## src/rtl/lsu_pkg.sv

```systemverilog
// Shared types and constants for the load/store sequencer.
package lsu_pkg;

    typedef enum logic [2:0] {
        StIdle,
        StReq0,
        StWait0,
        StReq1,
        StWait1,
        StDone
    } lsuState_t;

    localparam logic [4:0] MASK_B  = 5'b00001;
    localparam logic [4:0] MASK_H  = 5'b00011;
    localparam logic [4:0] MASK_W  = 5'b01111;
    localparam logic [4:0] MASK_BU = 5'b10001;
    localparam logic [4:0] MASK_HU = 5'b10011;

    function automatic logic mask_legal(input logic [4:0] mask);
        logic legal;
        case (mask)
            MASK_B, MASK_H, MASK_W, MASK_BU, MASK_HU: legal = 1'b1;
            default:                                  legal = 1'b0;
        endcase
        return legal;
    endfunction

endpackage

```

## src/rtl/lsu_align.sv

```systemverilog
// Lane alignment: byte enables and shifted store data for two beats, plus
// extraction and sign/zero extension of load data from the merged beats.
module lsu_align
    import lsu_pkg::*;
(
    input  logic [1:0]  off,
    input  logic [4:0]  mask,
    input  logic [31:0] wdata,
    input  logic [31:0] beat0,
    input  logic [23:0] beat1,
    output logic [7:0]  be8,
    output logic [63:0] wd64,
    output logic [31:0] rdata
);

    logic [31:0] r32;
    logic        signExt;

    always_comb begin
        be8  = {4'b0000, mask[3:0]} << off;
        wd64 = {32'h0, wdata} << {off, 3'b000};

        // Only beat1 bytes 0..2 can ever land in the low word after the shift.
        unique case (off)
            2'd0: r32 = beat0;
            2'd1: r32 = {beat1[7:0],  beat0[31:8]};
            2'd2: r32 = {beat1[15:0], beat0[31:16]};
            2'd3: r32 = {beat1[23:0], beat0[31:24]};
            default: r32 = beat0;
        endcase

        signExt = ~mask[4];
        case (mask[3:0])
            4'b0001: rdata = {{24{signExt & r32[7]}},  r32[7:0]};
            4'b0011: rdata = {{16{signExt & r32[15]}}, r32[15:0]};
            default: rdata = r32;
        endcase
    end

endmodule

```

## src/rtl/lsu_ctrl.sv

```systemverilog
// Load/store sequencer: stalls the pipeline, splits misaligned accesses into
// two word beats on a req/gnt/rvld memory port, and returns extended load data.
module lsu_ctrl
    import lsu_pkg::*;
#(
    parameter int unsigned ADDR_W  = 32,
    parameter int unsigned TIMEOUT = 255
) (
    input  logic              i_clk,
    input  logic              i_reset,
    input  logic              i_req_vld,
    input  logic              i_wr,
    input  logic [4:0]        i_mask,
    input  logic [ADDR_W-1:0] i_addr,
    input  logic [31:0]       i_wdata,
    output logic              o_stall,
    output logic              o_done,
    output logic [31:0]       o_rdata,
    output logic              o_err,
    output logic              o_mem_req,
    input  logic              i_mem_gnt,
    output logic [ADDR_W-1:0] o_mem_addr,
    output logic              o_mem_we,
    output logic [3:0]        o_mem_be,
    output logic [31:0]       o_mem_wdata,
    input  logic              i_mem_rvld,
    input  logic [31:0]       i_mem_rdata
);

    localparam int unsigned CntW = (TIMEOUT > 1) ? $clog2(TIMEOUT) : 1;

    lsuState_t         stateQ, stateD;
    logic [ADDR_W-3:0] baseQ;
    logic [1:0]        offQ;
    logic [4:0]        maskQ;
    logic [31:0]       wdataQ;
    logic              wrQ;
    logic              errQ;
    logic [31:0]       beat0Q;
    logic [23:0]       beat1Q;
    logic [CntW-1:0]   cntQ, cntD;

    logic        accept, cap0, cap1, toErr, memReq, beatSel, needBeat1, timeoutHit, doneSt;
    logic [7:0]  be8;
    logic [63:0] wd64;
    logic [31:0] alignedRdata;

    lsu_align uAlign (
        .off   (offQ),
        .mask  (maskQ),
        .wdata (wdataQ),
        .beat0 (beat0Q),
        .beat1 (beat1Q),
        .be8   (be8),
        .wd64  (wd64),
        .rdata (alignedRdata)
    );

    assign needBeat1  = |be8[7:4];
    assign timeoutHit = (TIMEOUT != 0) && (32'(cntQ) == TIMEOUT - 1);
    assign beatSel    = (stateQ == StReq1) || (stateQ == StWait1);
    assign accept     = (stateQ == StIdle) && i_req_vld;

    always_comb begin
        stateD = stateQ;
        memReq = 1'b0;
        cap0   = 1'b0;
        cap1   = 1'b0;
        toErr  = 1'b0;
        unique case (stateQ)
            StIdle: begin
                if (i_req_vld) stateD = mask_legal(i_mask) ? StReq0 : StDone;
            end
            StReq0, StReq1: begin
                memReq = 1'b1;
                if (i_mem_gnt) begin
                    if (i_mem_rvld) begin
                        cap0   = ~beatSel;
                        cap1   = beatSel;
                        stateD = (!beatSel && needBeat1) ? StReq1 : StDone;
                    end else begin
                        stateD = beatSel ? StWait1 : StWait0;
                    end
                end else if (timeoutHit) begin
                    toErr  = 1'b1;
                    stateD = StDone;
                end
            end
            StWait0, StWait1: begin
                if (i_mem_rvld) begin
                    cap0   = ~beatSel;
                    cap1   = beatSel;
                    stateD = (!beatSel && needBeat1) ? StReq1 : StDone;
                end else if (timeoutHit) begin
                    toErr  = 1'b1;
                    stateD = StDone;
                end
            end
            StDone:  stateD = StIdle;
            default: stateD = StIdle;
        endcase
        cntD = (stateD != stateQ) ? '0 : cntQ + CntW'(1);
    end

    always_ff @(posedge i_clk or posedge i_reset) begin
        if (i_reset) begin
            stateQ <= StIdle;
            baseQ  <= '0;
            offQ   <= '0;
            maskQ  <= '0;
            wdataQ <= '0;
            wrQ    <= 1'b0;
            errQ   <= 1'b0;
            beat0Q <= '0;
            beat1Q <= '0;
            cntQ   <= '0;
        end else begin
            stateQ <= stateD;
            cntQ   <= cntD;
            if (accept) begin
                baseQ  <= i_addr[ADDR_W-1:2];
                offQ   <= i_addr[1:0];
                maskQ  <= i_mask;
                wdataQ <= i_wdata;
                wrQ    <= i_wr;
                errQ   <= ~mask_legal(i_mask);
            end else if (toErr) begin
                errQ <= 1'b1;
            end
            if (cap0) beat0Q <= i_mem_rdata;
            if (cap1) beat1Q <= i_mem_rdata[23:0];
        end
    end

    assign doneSt      = (stateQ == StDone);
    assign o_done      = doneSt;
    assign o_err       = doneSt & errQ;
    assign o_rdata     = (doneSt && !errQ && !wrQ) ? alignedRdata : 32'h0;
    // Gated by reset so every output reads 0 while reset is held.
    assign o_stall     = ~i_reset & ((i_req_vld & (stateQ == StIdle)) |
                                     ((stateQ != StIdle) & (stateQ != StDone)));
    assign o_mem_req   = memReq;
    assign o_mem_addr  = memReq ? {(beatSel ? baseQ + 1'b1 : baseQ), 2'b00} : '0;
    assign o_mem_we    = memReq & wrQ;
    assign o_mem_be    = memReq ? (beatSel ? be8[7:4] : be8[3:0]) : 4'b0000;
    assign o_mem_wdata = memReq ? (beatSel ? wd64[63:32] : wd64[31:0]) : 32'h0;

endmodule

```

## config.mk

```make
export PLATFORM = asap7
export DESIGN_NAME = lsu_ctrl
export DESIGN_NICKNAME = d
export VERILOG_FILES = /design/src/rtl/lsu_pkg.sv /design/src/rtl/lsu_align.sv /design/src/rtl/lsu_ctrl.sv
export SDC_FILE = /design/constraint.sdc
export NUM_CORES = 1
export LEC_CHECK = 0
export BUFFER_PORTS_ARGS = -buffer_cell BUFx4_ASAP7_75t_R
export CORE_MARGIN = 1.2
export CORE_UTILIZATION = 45
export CORNER = BC
export CTS_BUF_LIST = BUFx16f_ASAP7_75t_R
export DETAILED_ROUTE_END_ITERATION = 16
export PLACE_DENSITY = 0.68
export SETUP_SLACK_MARGIN = 2.0
export SYNTH_ARGS = -nofsm -noshare
export SYNTH_HDL_FRONTEND = slang
export SYNTH_SLANG_ARGS = --single-unit
```

## constraint.sdc

```tcl
# times in ps, capacitances in fF
create_clock -name i_clk -period 795 [get_ports i_clk]
set_clock_uncertainty 5 [all_clocks]
set_input_delay 159 -clock i_clk [delete_from_list [all_inputs] [get_ports i_clk]]
set_output_delay 159 -clock i_clk [all_outputs]
set_load 2 [all_outputs]
```

After elaboration in Yosys (flattened, before gate mapping)
Index checks and enable logic that the tools add are counted.
{ "totals": {"word_cells": 96, "output_inout_bits": 105, "register_bits": 138, "in_bits": 107} }
{ "op_classes": {"n_mux": 36, "n_reduce_logical": 16, "shift": 2, "n_bitwise": 12, "eq_ne": 18, "add_sub_neg": 2} }
{ "ops": {"columns": ["cell", "count"], "rows": [
  ["2-to-1 mux 32 bit", 4],
  ["one-hot mux 32 bit (4 select lines)", 1],
  ["one-hot mux 32 bit (2 select lines)", 1],
  ["<< shifter 32 x 5 -> 64 bit", 1],
  ["adder 30 x 1 -> 30 bit (second input constant)", 1],
  ["2-to-1 mux 30 bit", 1],
  ["2-to-1 mux 3 bit", 8],
  ["2-to-1 mux 1 bit", 14],
  ["equality test 5 bit (second input constant)", 2],
  ["one-hot mux 3 bit (3 select lines)", 1],
  ["adder 8 x 1 -> 8 bit (second input constant)", 1],
  ["equality test 8 bit (second input constant)", 1],
  ["2-to-1 mux 4 bit", 2],
  ["2-to-1 mux 8 bit", 1],
  ["<< shifter 4 x 2 -> 8 bit", 1],
  ["AND 1 bit", 7],
  ["equality test 3 x 2 -> 1 bit (second input constant)", 2],
  ["equality test 3 bit (second input constant)", 2],
  ["one-hot mux 1 bit (2 select lines)", 3],
  ["equality test 5 x 1 -> 1 bit (second input constant)", 1],
  ["equality test 5 x 2 -> 1 bit (second input constant)", 1],
  ["equality test 5 x 4 -> 1 bit (second input constant)", 1],
  ["OR reduction 5 bit", 1],
  ["equality test 2 bit (second input constant)", 2],
  ["17 further kinds", 26]
]} }

Depth between registers and ports, before layout
Gate-level depths: netlist of run 1.
{ "depth": {"depth_word": 10, "mapped_depth": 9, "ltp_nobuf": 7} }

Modules after synthesis
From an unflattened synthesis of run 1, not the netlist that was laid out.
{ "hier_totals": {"cells_unflattened": 1288, "hier_area_um2": 155.496} }
{ "by_module_without_submodules": {"columns": ["module", "area_each_um2", "seq_area_each_um2", "instances", "cells_each"], "rows": [
  ["lsu_ctrl", 119.002, 52.313, 1, 902],
  ["lsu_align", 36.494, 0.000, 1, 386]
]} }

Worst setup path after synthesis of run 1
Ideal clock, no wire load.
{ "synth_path": {"path_kind": "input-to-output", "start": "input i_reset", "end": "output o_stall", "path_slack_ps": 126.2, "required_time_ps": 631.0, "arrival_time_ps": 504.8, "n_path_buf": 0, "cell_stages": 2, "cell_sequence": "INVx1 -> OA21x2"} }
{ "synth_via": {"elab_chain_cells": 2} }
{ "synth_rtl": {"columns": ["item", "line", "rtl"], "rows": [
  ["from (decl)", "lsu_ctrl.sv:10", "input logic i_reset,"],
  ["NOT 1 bit", "lsu_ctrl.sv:140", "assign o_stall = ~i_reset & ((i_req_vld & (stateQ == StIdle)) |"],
  ["AND 1 bit", "lsu_ctrl.sv:140", null],
  ["to (decl)", "lsu_ctrl.sv:16", "output logic o_stall,"]
]} }
No other way between the ends.

Worst setup path in the final report of run 1
{ "layout_path": {"start": "register stateQ[0]", "end": "output o_mem_wdata[3]"} }
{ "layout_via": {"elab_chain_cells": 4, "elab_cells_between_ends": 8, "classes_between": "eq/ne (3); mux (3); reduce/logical (2)"} }
{ "layout_rtl": {"columns": ["item", "line", "rtl"], "rows": [
  ["from (decl)", "lsu_ctrl.sv:32", "lsuState_t stateQ, stateD;"],
  ["from (signal assigned)", "lsu_ctrl.sv:107", "stateQ <= StIdle;"],
  ["from (signal assigned)", "lsu_ctrl.sv:118", "stateQ <= stateD;"],
  ["equality test 3 x 2 -> 1 bit, or another cell as far along", "lsu_ctrl.sv:61, lsu_ctrl.sv:70", null],
  ["OR reduction 2 bit / logical OR 1 bit (equally long branches)", "lsu_ctrl.sv:70, lsu_ctrl.sv:61", null],
  ["2-to-1 mux 1 bit / 2-to-1 mux 32 bit (equally long branches)", "lsu_ctrl.sv:70, lsu_ctrl.sv:146", null],
  ["2-to-1 mux 32 bit (*)", "lsu_ctrl.sv:146", "assign o_mem_wdata = memReq ? (beatSel ? wd64[63:32] : wd64[31:0]) : 32'h0;"],
  ["to (decl)", "lsu_ctrl.sv:25", "output logic [31:0] o_mem_wdata,"]
]} }
Every way passes the cells marked *; elsewhere a longest branch is shown, timed or not.

==> results.md, run 1 <==
- Status: completed
- Final critical-path share of the clock period: 73.2%
- Fin. Hold Viols: 0
- End of the worst register-to-register path: wdataQ[10]$_DFFE_PP0P_
- Slew HR: 24.3%
- Share of post-route cells with drive strength above 1: 43.9%
- Setup TNS: 0 ps
- Die height: 20.2 microns
- Drt via density: 7.41
- Number of CTS-inserted buffers: 17
- Max Cap Violations: 0
- Row cnt: 65
- Count of cell types in the netlist: 36
- Num ports: 212
- Crit path from: stateQ[0]$_DFF_PP0_
- Worst path most repeated cell: INVx1
- Clk Latency, worst-skew pair: 52 ps
- Worst path max stage delay: 84 ps
- Setup Buffers After CTS: 0
- Worst Hold Depth: 2
- Hold WC Path Type: reg2reg
- Storage cell area: 52.3 sq um
- Yosys reg bits: 138
- Cell family with most CP delay: buffers and inverters
- Largest net degree at the start of global routing: 123
- Final net count: 1,493
- R2R cell count: 5
- Placed cell count: 1,497
- Clock-pin slew on the worst setup and hold paths: 11 ps
- Placeable Area: 312 sq um
- Synth Area per Inst: 0.129 sq um
- Final Max Slew Viols: 0
- CP Class: reg2out
- Critical Path RT: 631 ps
- DRT Pass-1 Iters: 6
- Vias in the first global route: 10,000
- Commonest cells after routing, fill and taps aside: BUFx4 (209), NAND2x1 (204), OA21x2 (199)
- Worst Path Max Fanout: 32
- # clock sinks: 138
- Leakage: 0.102 uW
- Post-Layout Cell Count: 1,529
- Clock Path Buffers: 2
- Die X: 20.2 microns
- Cts repair resizes: 0
- H-Tree Depth: 4
- Buf/Inv on CP: 4
- Crit. End Element: primary output
- Register area share after synthesis: 36.5%
- Via count: 11,300
- Final Setup Violations: 0
- Wire length on M4: 404 microns
- Yosys warnings: 1
- Hold buffer count at CTS: 0
- ANT cells: 0
- Stages on the worst setup path: 6
- Final worst path period need: 582 ps
- # port buffers: 209
- Cells after Synth: 1,110
- Die area: 410 sq um
- Worst vdd ir: 0.00414 V
- CTS tree: built
- Routed WL per cell: 2.36 microns
- PD cells: 12,700 nW/um^2
- Most common cell after layout, fill and taps aside: BUFx4
- Number of remaining DRC errors: 0
- Drt first-iter violations: 308
- Area grow syn2layout: 21.8%
- Final ANT Viol Nets: 0
- Post-Route WL: 3610 microns
- RSZ-0062 raised after global routing: no
- Crit path to: o_mem_wdata[3]
- Clk root buf: BUFx16f
- CP arrival: 418 ps
- R2R setup slack: 365 ps
- Cell Chain, Critical Path: INVx1, NAND2x1, INVx1, BUFx3, AND2x2, BUFx4
- DP Wirelength: 2580 microns
- GP Congestion: 0.562
- Starting Density: 45.9%
- Footprint of the multi-input gates: 79.9 sq um
- Max Clock Freq: 1720 MHz
- RR Startpoint: stateQ[1]$_DFF_PP0_
- Fill count: 1,753
- M3 wire len: 1670 microns
- M2 WL: 1370 microns
- Mapped Area: 143 sq um
- Gr ovfl total: 0
- Least-Margin Pin Slew: 242 ps
- Crit-path slowest cell: INVx1
- Gr usage total: 10.6%
- First-pass GRT wire length: 5550 microns
- Critical path startpoint category: register
==> tightest hold or removal path: cells and delay by family (launching register included) <==
kind               cells  cell delay, ps
DFF                    1              41
AOI/OAI and AO/OA      1              12
and+or+nand+nor        1               7
==> layer usage <==
layer	vias up	GRT usage [%]	share of wire (%)
M7	-	0	0
M6	0	0	0
M5	0	3.51	4.6
M4	138	3.25	11
M3	741	20.0	46
M2	6235	25.6	38
M1	4219	-	-
==> cell usage after synthesis, drive strengths merged <==
master	n	share of area, %
OR3	27	1.6
AOI21	24	2.0
OA211	62	5.1
TIEHI	1	0.031
OA21	199	14
OR2	13	0.79
AOI22	15	1.5
AND2	57	3.5
XOR2	10	1.1
AND5	1	0.081
OAI21	13	1.1
OA22	1	0.10
AND4	14	1.1
TIELO	1	0.031
OR5	4	0.33
NAND2	204	12
AOI221	1	0.14
AO211	2	0.33
AO221	6	0.61
AOI211	2	0.24
DFFASRHQN	138	37
AO21	29	1.8
AO32	1	0.081
AND3	54	3.3
XNOR2	7	0.78
BUF	97	5.2
NOR2	16	0.98
OR4	24	1.7
OAI22	9	0.92
INV	78	2.4
==> where the power goes <==
group	internal, uW	leakage, uW	switching, uW	total (uW)
clock network	206	0.00643	132	338
logic	679	0.0791	570	1250
registers	445	0.0169	181	626
==> cell families after synthesis <==
family | count (synthesis) | share of synthesized area, %
simple gates | 414 | 25.9
compound gates | 364 | 28.0
buf+inv | 175 | 7.62
flops | 138 | 36.5
xor+xnor | 17 | 1.90
other cells | 2 | 0.0611
==> registers in the layout, indices dropped and copies added (netlist names) <==
register / count
beat0Q: 32
stateQ: 3
cntQ: 8
errQ: 1
wrQ: 1
maskQ: 5
wdataQ: 32
beat1Q: 24
offQ: 2
baseQ: 30
==> final cells by class <==
type / instances / area share [%]
tie cells: 140 / 3.51
clock inverters: 15 / 0.702
repair buffers: 216 / 12.7
flip-flops and latches: 138 / 30.0
multi-input cells: 795 / 45.8
well taps: 130 / 2.17
inverters: 78 / 1.98
clock buffers: 17 / 3.13
==> through the flow <==
stage               power [uW]  cell area [sq um]  hold WS (ps)  util, %  setup slack, ps
floorplan                 1660                149          41.9        -              126
global placement          1860                168          42.9     53.8              285
detailed placement        1870                168          42.8     53.8              279
CTS                       2210                174          43.2     55.9              221
global route              2290                174          44.2     55.9              203
finish                    2210                174          43.2     55.9              213
==> worst min path at each step <==
stage	slack [ps]	end	startpoint
after floorplan	42	beat1Q[0]$_DFFE_PP0P_	beat1Q[0]$_DFFE_PP0P_
after global placement	43	beat1Q[0]$_DFFE_PP0P_	beat1Q[0]$_DFFE_PP0P_
after global routing	44	beat1Q[20]$_DFFE_PP0P_	beat1Q[20]$_DFFE_PP0P_
after detailed placement	43	beat1Q[19]$_DFFE_PP0P_	beat1Q[19]$_DFFE_PP0P_
after CTS	43	beat1Q[1]$_DFFE_PP0P_	beat1Q[1]$_DFFE_PP0P_
final	43	beat1Q[1]$_DFFE_PP0P_	beat1Q[1]$_DFFE_PP0P_
No activity file was read; power rests on OpenSTA's default activity.
==> run 2: changes to the inputs <==
- clock period: 795 -> 560 ps (I/O delays scaled with it)
==> run 2 against run 1 <==
Global-route usage about the same. Via count up 0.74%. Final cell count up 0.20%. Sequential cell count unchanged. Sequential power up 40%. Die area unchanged. Worst hold slack better by 0.26 ps. Sequential share of layout area down 0.055 points. Non-clock buffer count up 3. Combinational power up 42%. Largest cell class unchanged.
==> results.md, run 2 (synthesis gave the netlist of run 1 again) <==
- Drt via density: 7.45 (was 7.41)
- Comb pwr share: 56.8% (was 56.4%)
- M2 WL: 1380 microns (was 1370 microns)
- Least-Margin Pin Slew: 257 ps (was 242 ps)
- Status: completed (unchanged)
- Number of CTS-inserted buffers: 17 (unchanged)
- # clock sinks: 138 (unchanged)
- Cell family with most CP delay: buffers and inverters (unchanged)
- Crit. End Element: primary output (unchanged)
- Starting Density: 45.9% (unchanged)
- Area grow syn2layout: 22.0% (was 21.8%)
- DP Wirelength: 2630 microns (was 2580 microns)
- CP Class: reg2out (unchanged)
- Gr usage total: 10.7% (was 10.6%)
- Buf/Inv on CP: 4 (unchanged)
- Hold buffer count at CTS: 0 (unchanged)
- Seq pwr share: 28.0% (was 28.3%)
- CP arrival: 365 ps (was 418 ps)
- Clk root buf: BUFx16f (unchanged)
- Largest net degree at the start of global routing: 78 (was 123)
- Most common cell after layout, fill and taps aside: BUFx4 (unchanged)
- Worst vdd ir: 0.00648 V (was 0.00414 V)
- Max Cap Violations: 0 (unchanged)
- Clock-pin slew on the worst setup and hold paths: 9 ps (was 11 ps)
- Number of remaining DRC errors: 0 (unchanged)
- CTS tree: built (unchanged)
- DRT Pass-1 Iters: 4 (was 6)
- Num ports: 212 (unchanged)
- ANT cells: 0 (unchanged)
- Int Power: 1880 uW (was 1330 uW)
- Setup Buffers After CTS: 0 (unchanged)
- Drt first-iter violations: 254 (was 308)
- Share of post-route cells with drive strength above 1: 44.2% (was 43.9%)
- Cell Chain, Critical Path: INVx1, NAND2x1, INVx1, BUFx3, OA211x2, BUFx4 (was INVx1, NAND2x1, INVx1, BUFx3, AND2x2, BUFx4)
- Worst setup margin: 78.3 ps (was 213 ps)
- Psw: 1260 uW (was 884 uW)
- Critical Path RT: 443 ps (was 631 ps)
- Gr ovfl total: 0 (unchanged)
- Max Clock Freq: 2080 MHz
- Place WS: 133 ps (was 279 ps)
- Placed inst area: 168 sq um (about the same)
- Die area: 410 sq um (unchanged)
- Final net count: 1,496 (was 1,493)
- Wire length on M4: 423 microns (was 404 microns)
- Fill count: 1,709 (was 1,753)
- Worst path max stage delay: 81 ps (was 84 ps)
- Setup TNS: 0 ps (unchanged)
- Slew HR: 19.6% (was 24.3%)
- Final critical-path share of the clock period: 86.0%
- Worst path most repeated cell: INVx1 (unchanged)
- Die height: 20.2 microns (unchanged)
- Placeable Area: 312 sq um (unchanged)
- RSZ-0062 raised after global routing: no (unchanged)
- Clk Latency, worst-skew pair: 46 ps (was 52 ps)
- Vias in the first global route: 10,100 (was 10,000)
- Row cnt: 65 (unchanged)
- GP Congestion: 0.555 (was 0.562)
- Sw frac: 40.1% (was 39.9%)
- Registers with the most flip-flops: beat0Q (32), wdataQ (32), baseQ (30) (unchanged)
- M3 wire len: 1710 microns (was 1670 microns)
- Routed WL per cell: 2.39 microns (was 2.36 microns)
- Fin. Hold Viols: 0 (unchanged)
- Commonest cells after routing, fill and taps aside: BUFx4 (209), NAND2x1 (204), OA21x2 (199) (unchanged)
- Worst Path Max Fanout: 31 (was 32)
- # port buffers: 209 (unchanged)
- Final cell area excluding filler cells: 175 sq um (was 174 sq um)
- Final worst path period need: 482 ps
- Final ANT Viol Nets: 0 (unchanged)
- First-pass GRT wire length: 5550 microns (about the same)
- Cts repair resizes: 0 (unchanged)
- Via count: 11,400 (was 11,300)
- Post-Route WL: 3660 microns (was 3610 microns)
- Crit-path slowest cell: DFFASRHQNx1 (was INVx1)
- Leakage: 0.103 uW (was 0.102 uW)
- Final Setup Violations: 0 (unchanged)
- Hold WC Path Type: reg2reg (unchanged)
- H-Tree Depth: 4 (unchanged)
- Power share of the clock group: 15.3% (about the same)
- PD cells: 18,000 nW/um^2 (was 12,700 nW/um^2)
- Die X: 20.2 microns (unchanged)
- Final Max Slew Viols: 0 (unchanged)
- Critical path startpoint category: register (unchanged)
- Clock Path Buffers: 2 (unchanged)
run 2: cell types whose count changed in the layout (fill, tap and decap cells not counted), sizes merged:
cell and delta:
BUF +3
run 2: power groups by stage:
stage | clock [uW] | combinational (uW) | sequential (uW)
6_report | 479 | 1780 | 878
5_1_grt | 498 | 1850 | 892
4_1_cts | 484 | 1770 | 878
3_5_place_dp | 0 | 1770 | 882
3_3_place_gp | 0 | 1760 | 883
2_1_floorplan | 0 | 1530 | 818
run 2: worst paths after layout:
check	depth (start not counted)	from	end	slack, ps
max	6	stateQ[0]$_DFF_PP0_	o_mem_addr[26]	78
min	2	beat1Q[18]$_DFFE_PP0P_	beat1Q[18]$_DFFE_PP0P_	43
max reg2reg	7	stateQ[0]$_DFF_PP0_	beat1Q[3]$_DFFE_PP0P_	128
max in group asynchronous	3	i_reset	wdataQ[20]$_DFFE_PP0P_	362
min reg2reg	2	beat1Q[18]$_DFFE_PP0P_	beat1Q[18]$_DFFE_PP0P_	43
min in group asynchronous	2	i_reset	cntQ[3]$_DFF_PP0_	81
run 2: stage by stage:
step / power [uW] / hold slack (ps) / util (%) / std cells
6_report: 3140 / 43.4 / 56.0 / 1532
5_1_grt: 3240 / 44.6 / 56.0 / 1532
4_1_cts: 3130 / 43.4 / 56.0 / 1532
3_5_place_dp: 2650 / 42.7 / 53.9 / 1500
3_3_place_gp: 2640 / 43.2 / 53.9 / 1500
2_1_floorplan: 2350 / 41.9 / - / 1248
run 2: layout make-up:
type / instances / area, sq um / share of cell area, %
clock buffers: 17 / 5.45 / 3.12
inverters: 78 / 3.46 / 1.98
multi-input cells: 795 / 79.9 / 45.8
well taps: 130 / 3.79 / 2.17
clock inverters: 15 / 1.22 / 0.701
repair buffers: 219 / 22.4 / 12.8
tie cells: 140 / 6.12 / 3.51
flip-flops and latches: 138 / 52.3 / 29.9
run 2: worst register-to-register path: stages, from the launching register on:
cell	delay, ps
DFFASRHQNx1	81
INVx1	37
NAND2x1	50
INVx1	48
AND3x1	26
OAI21x1	77
BUFx3	59
OA21x2	34
run 2: layer usage:
| metal | GRT usage [%] | part of all wire [%] | up-vias |
|---|---|---|---|
| M7 | 0 | 0 | - |
| M6 | 0 | 0 | 0 |
| M5 | 3.24 | 3.9 | 0 |
| M4 | 3.75 | 12 | 134 |
| M3 | 20.3 | 47 | 771 |
| M2 | 25.2 | 38 | 6287 |
| M1 | - | - | 4225 |
==> run 3: changes to the inputs <==
==> constraint.sdc (replaced) <==
# times in ps, capacitances in fF
create_clock -name i_clk -period 560 [get_ports i_clk]
set_clock_uncertainty 5 [all_clocks]
set_input_delay 84 -clock i_clk [delete_from_list [all_inputs] [get_ports i_clk]]
set_output_delay 84 -clock i_clk [all_outputs]
set_load 2 [all_outputs]
==> run 3 against run 2 <==
Sequential power about the same. Wire length is 0.96% lower. Sequential share of layout area about the same. Combinational power about the same. Critical path depth is the same. Via count is 0.46% higher. Global-route usage fell by 0.078 points. Sequential cell count unchanged. First-iteration DRC count is 20% higher. Total power about the same. Critical path type unchanged. Largest power group unchanged.
==> results.md, run 3 (synthesis gave the netlist of run 1 again) <==
- Status: completed (unchanged)
- Clock Path Buffers: 2 (unchanged)
- Worst vdd ir: 0.00643 V (was 0.00648 V)
- Final net count: 1,497 (was 1,496)
- CP Class: reg2out (unchanged)
- Die area: 410 sq um (unchanged)
- Most common cell after layout, fill and taps aside: BUFx4 (unchanged)
- # clock sinks: 138 (unchanged)
- Critical Path RT: 471 ps (was 443 ps)
- Cts repair resizes: 0 (unchanged)
- RSZ-0062 raised after global routing: no (unchanged)
- # port buffers: 209 (unchanged)
- Final ANT Viol Nets: 0 (unchanged)
- Final worst path period need: 468 ps (was 482 ps)
- GP Congestion: 0.568 (was 0.555)
- Setup TNS: 0 ps (unchanged)
- Drt first-iter violations: 304 (was 254)
- Gr usage total: 10.6% (was 10.7%)
- Placed cell count: 1,501 (was 1,500)
- Crit path to: o_mem_wdata[3] (was o_mem_addr[26])
- Via count: 11,500 (was 11,400)
- Critical path startpoint category: register (unchanged)
- Leakage: 0.103 uW (about the same)
- Clk root buf: BUFx16f (unchanged)
- Post-Route WL: 3620 microns (was 3660 microns)
- Starting Density: 45.9% (unchanged)
- Crit path from: stateQ[0]$_DFF_PP0_ (unchanged)
- Area grow syn2layout: 22.0% (about the same)
- DRT Pass-1 Iters: 4 (unchanged)
- Row cnt: 65 (unchanged)
- Worst setup margin: 91.8 ps (was 78.3 ps)
- First-pass GRT wire length: 5520 microns (was 5550 microns)
- Hold WS: 43.5 ps (was 43.4 ps)
- R2R cell count: 7 (unchanged)
- Max Clock Freq: 2140 MHz (was 2080 MHz)
- PD cells: 18,000 nW/um^2 (about the same)
- Final Max Slew Viols: 0 (unchanged)
- Drt via density: 7.48 (was 7.45)
- Clock-pin slew on the worst setup and hold paths: 10 ps (was 9 ps)
- Place WS: 151 ps (was 133 ps)
- End of the worst register-to-register path: beat1Q[0]$_DFFE_PP0P_ (was beat1Q[3]$_DFFE_PP0P_)
- Num ports: 212 (unchanged)
- Number of remaining DRC errors: 0 (unchanged)
- R2R setup slack: 163 ps (was 128 ps)
- Largest net degree at the start of global routing: 77 (was 78)
- Die height: 20.2 microns (unchanged)
- Die X: 20.2 microns (unchanged)
- Gr ovfl total: 0 (unchanged)
- Slew HR: 23.0% (was 19.6%)
- Routed WL per cell: 2.36 microns (was 2.39 microns)
- ANT cells: 0 (unchanged)
- Clk Latency, worst-skew pair: 48 ps (was 46 ps)
- Commonest cells after routing, fill and taps aside: BUFx4 (209), NAND2x1 (204), OA21x2 (199) (unchanged)
- Worst Path Max Fanout: 26 (was 31)
- RR Startpoint: stateQ[0]$_DFF_PP0_ (unchanged)
- Number of CTS-inserted buffers: 17 (unchanged)
- Placeable Area: 312 sq um (unchanged)
- Share of post-route cells with drive strength above 1: 44.2% (about the same)
- CP arrival: 379 ps (was 365 ps)
- Vias in the first global route: 9,939 (was 10,100)
- H-Tree Depth: 4 (unchanged)
- Post-Layout Cell Count: 1,533 (was 1,532)
- Final Setup Violations: 0 (unchanged)
- Hold buffer count at CTS: 0 (unchanged)
- CTS tree: built (unchanged)
- Hold WC Path Type: reg2reg (unchanged)
- Crit. End Element: primary output (unchanged)
- Final critical-path share of the clock period: 83.6% (was 86.0%)
- DP Wirelength: 2610 microns (was 2630 microns)
- Registers with the most flip-flops: beat0Q (32), wdataQ (32), baseQ (30) (unchanged)
- Fin. Hold Viols: 0 (unchanged)
- Max Cap Violations: 0 (unchanged)
- Setup Buffers After CTS: 0 (unchanged)
- Least-Margin Pin Slew: 246 ps (was 257 ps)
run 3: critical path, stage by stage (launching register included):
cell,delay [ps]
DFFASRHQNx1,81
INVx1,33
NAND2x1,49
INVx1,66
BUFx3,44
AND2x2,24
BUFx4,19
run 3: worst min path at each step:
stage / cells after the start / from / end
CTS: 2 / beat1Q[21]$_DFFE_PP0P_ / beat1Q[21]$_DFFE_PP0P_
detailed placement: 2 / beat1Q[21]$_DFFE_PP0P_ / beat1Q[21]$_DFFE_PP0P_
global placement: 2 / beat1Q[1]$_DFFE_PP0P_ / beat1Q[1]$_DFFE_PP0P_
finish: 2 / beat1Q[21]$_DFFE_PP0P_ / beat1Q[21]$_DFFE_PP0P_
floorplan: 2 / beat1Q[0]$_DFFE_PP0P_ / beat1Q[0]$_DFFE_PP0P_
global route: 2 / beat1Q[19]$_DFFE_PP0P_ / beat1Q[19]$_DFFE_PP0P_
run 3: stage by stage:
step           cell area, sq um  utilization [%]  power (uW)
6_report                    175             56.0        3140
5_1_grt                     175             56.0        3240
4_1_cts                     175             56.0        3130
3_5_place_dp                168             53.9        2650
3_3_place_gp                168             53.9        2640
2_1_floorplan               149                -        2360
run 3: layout make-up:
type                       instances  area [sq um]
clock buffer                      17          5.45
clock inverter                    15          1.21
timing repair buffer             220          22.4
multi-input combinational        795          79.9
sequential                       138          52.3
inverter                          78          3.46
fill                            1765           137
tie                              140          6.12
tap                              130          3.79
run 3: power breakdown:
group          total [uW]  internal, uW  leakage [uW]  switching, uW
Combinational        1780           959        0.0793            819
Clock                 480           291       0.00641            189
Sequential            877           632        0.0169            246
Total                3140          1880         0.103           1250
run 3: layer usage:
| metal | track usage, % | wire length [microns] | up-vias |
|---|---|---|---|
| M1 | - | - | 4227 |
| M2 | 25.4 | 1400 | 6360 |
| M3 | 20.4 | 1710 | 740 |
| M4 | 3.19 | 370 | 143 |
| M5 | 2.96 | 151 | 0 |
| M6 | 0 | 0 | 0 |
| M7 | 0 | 0 | - |
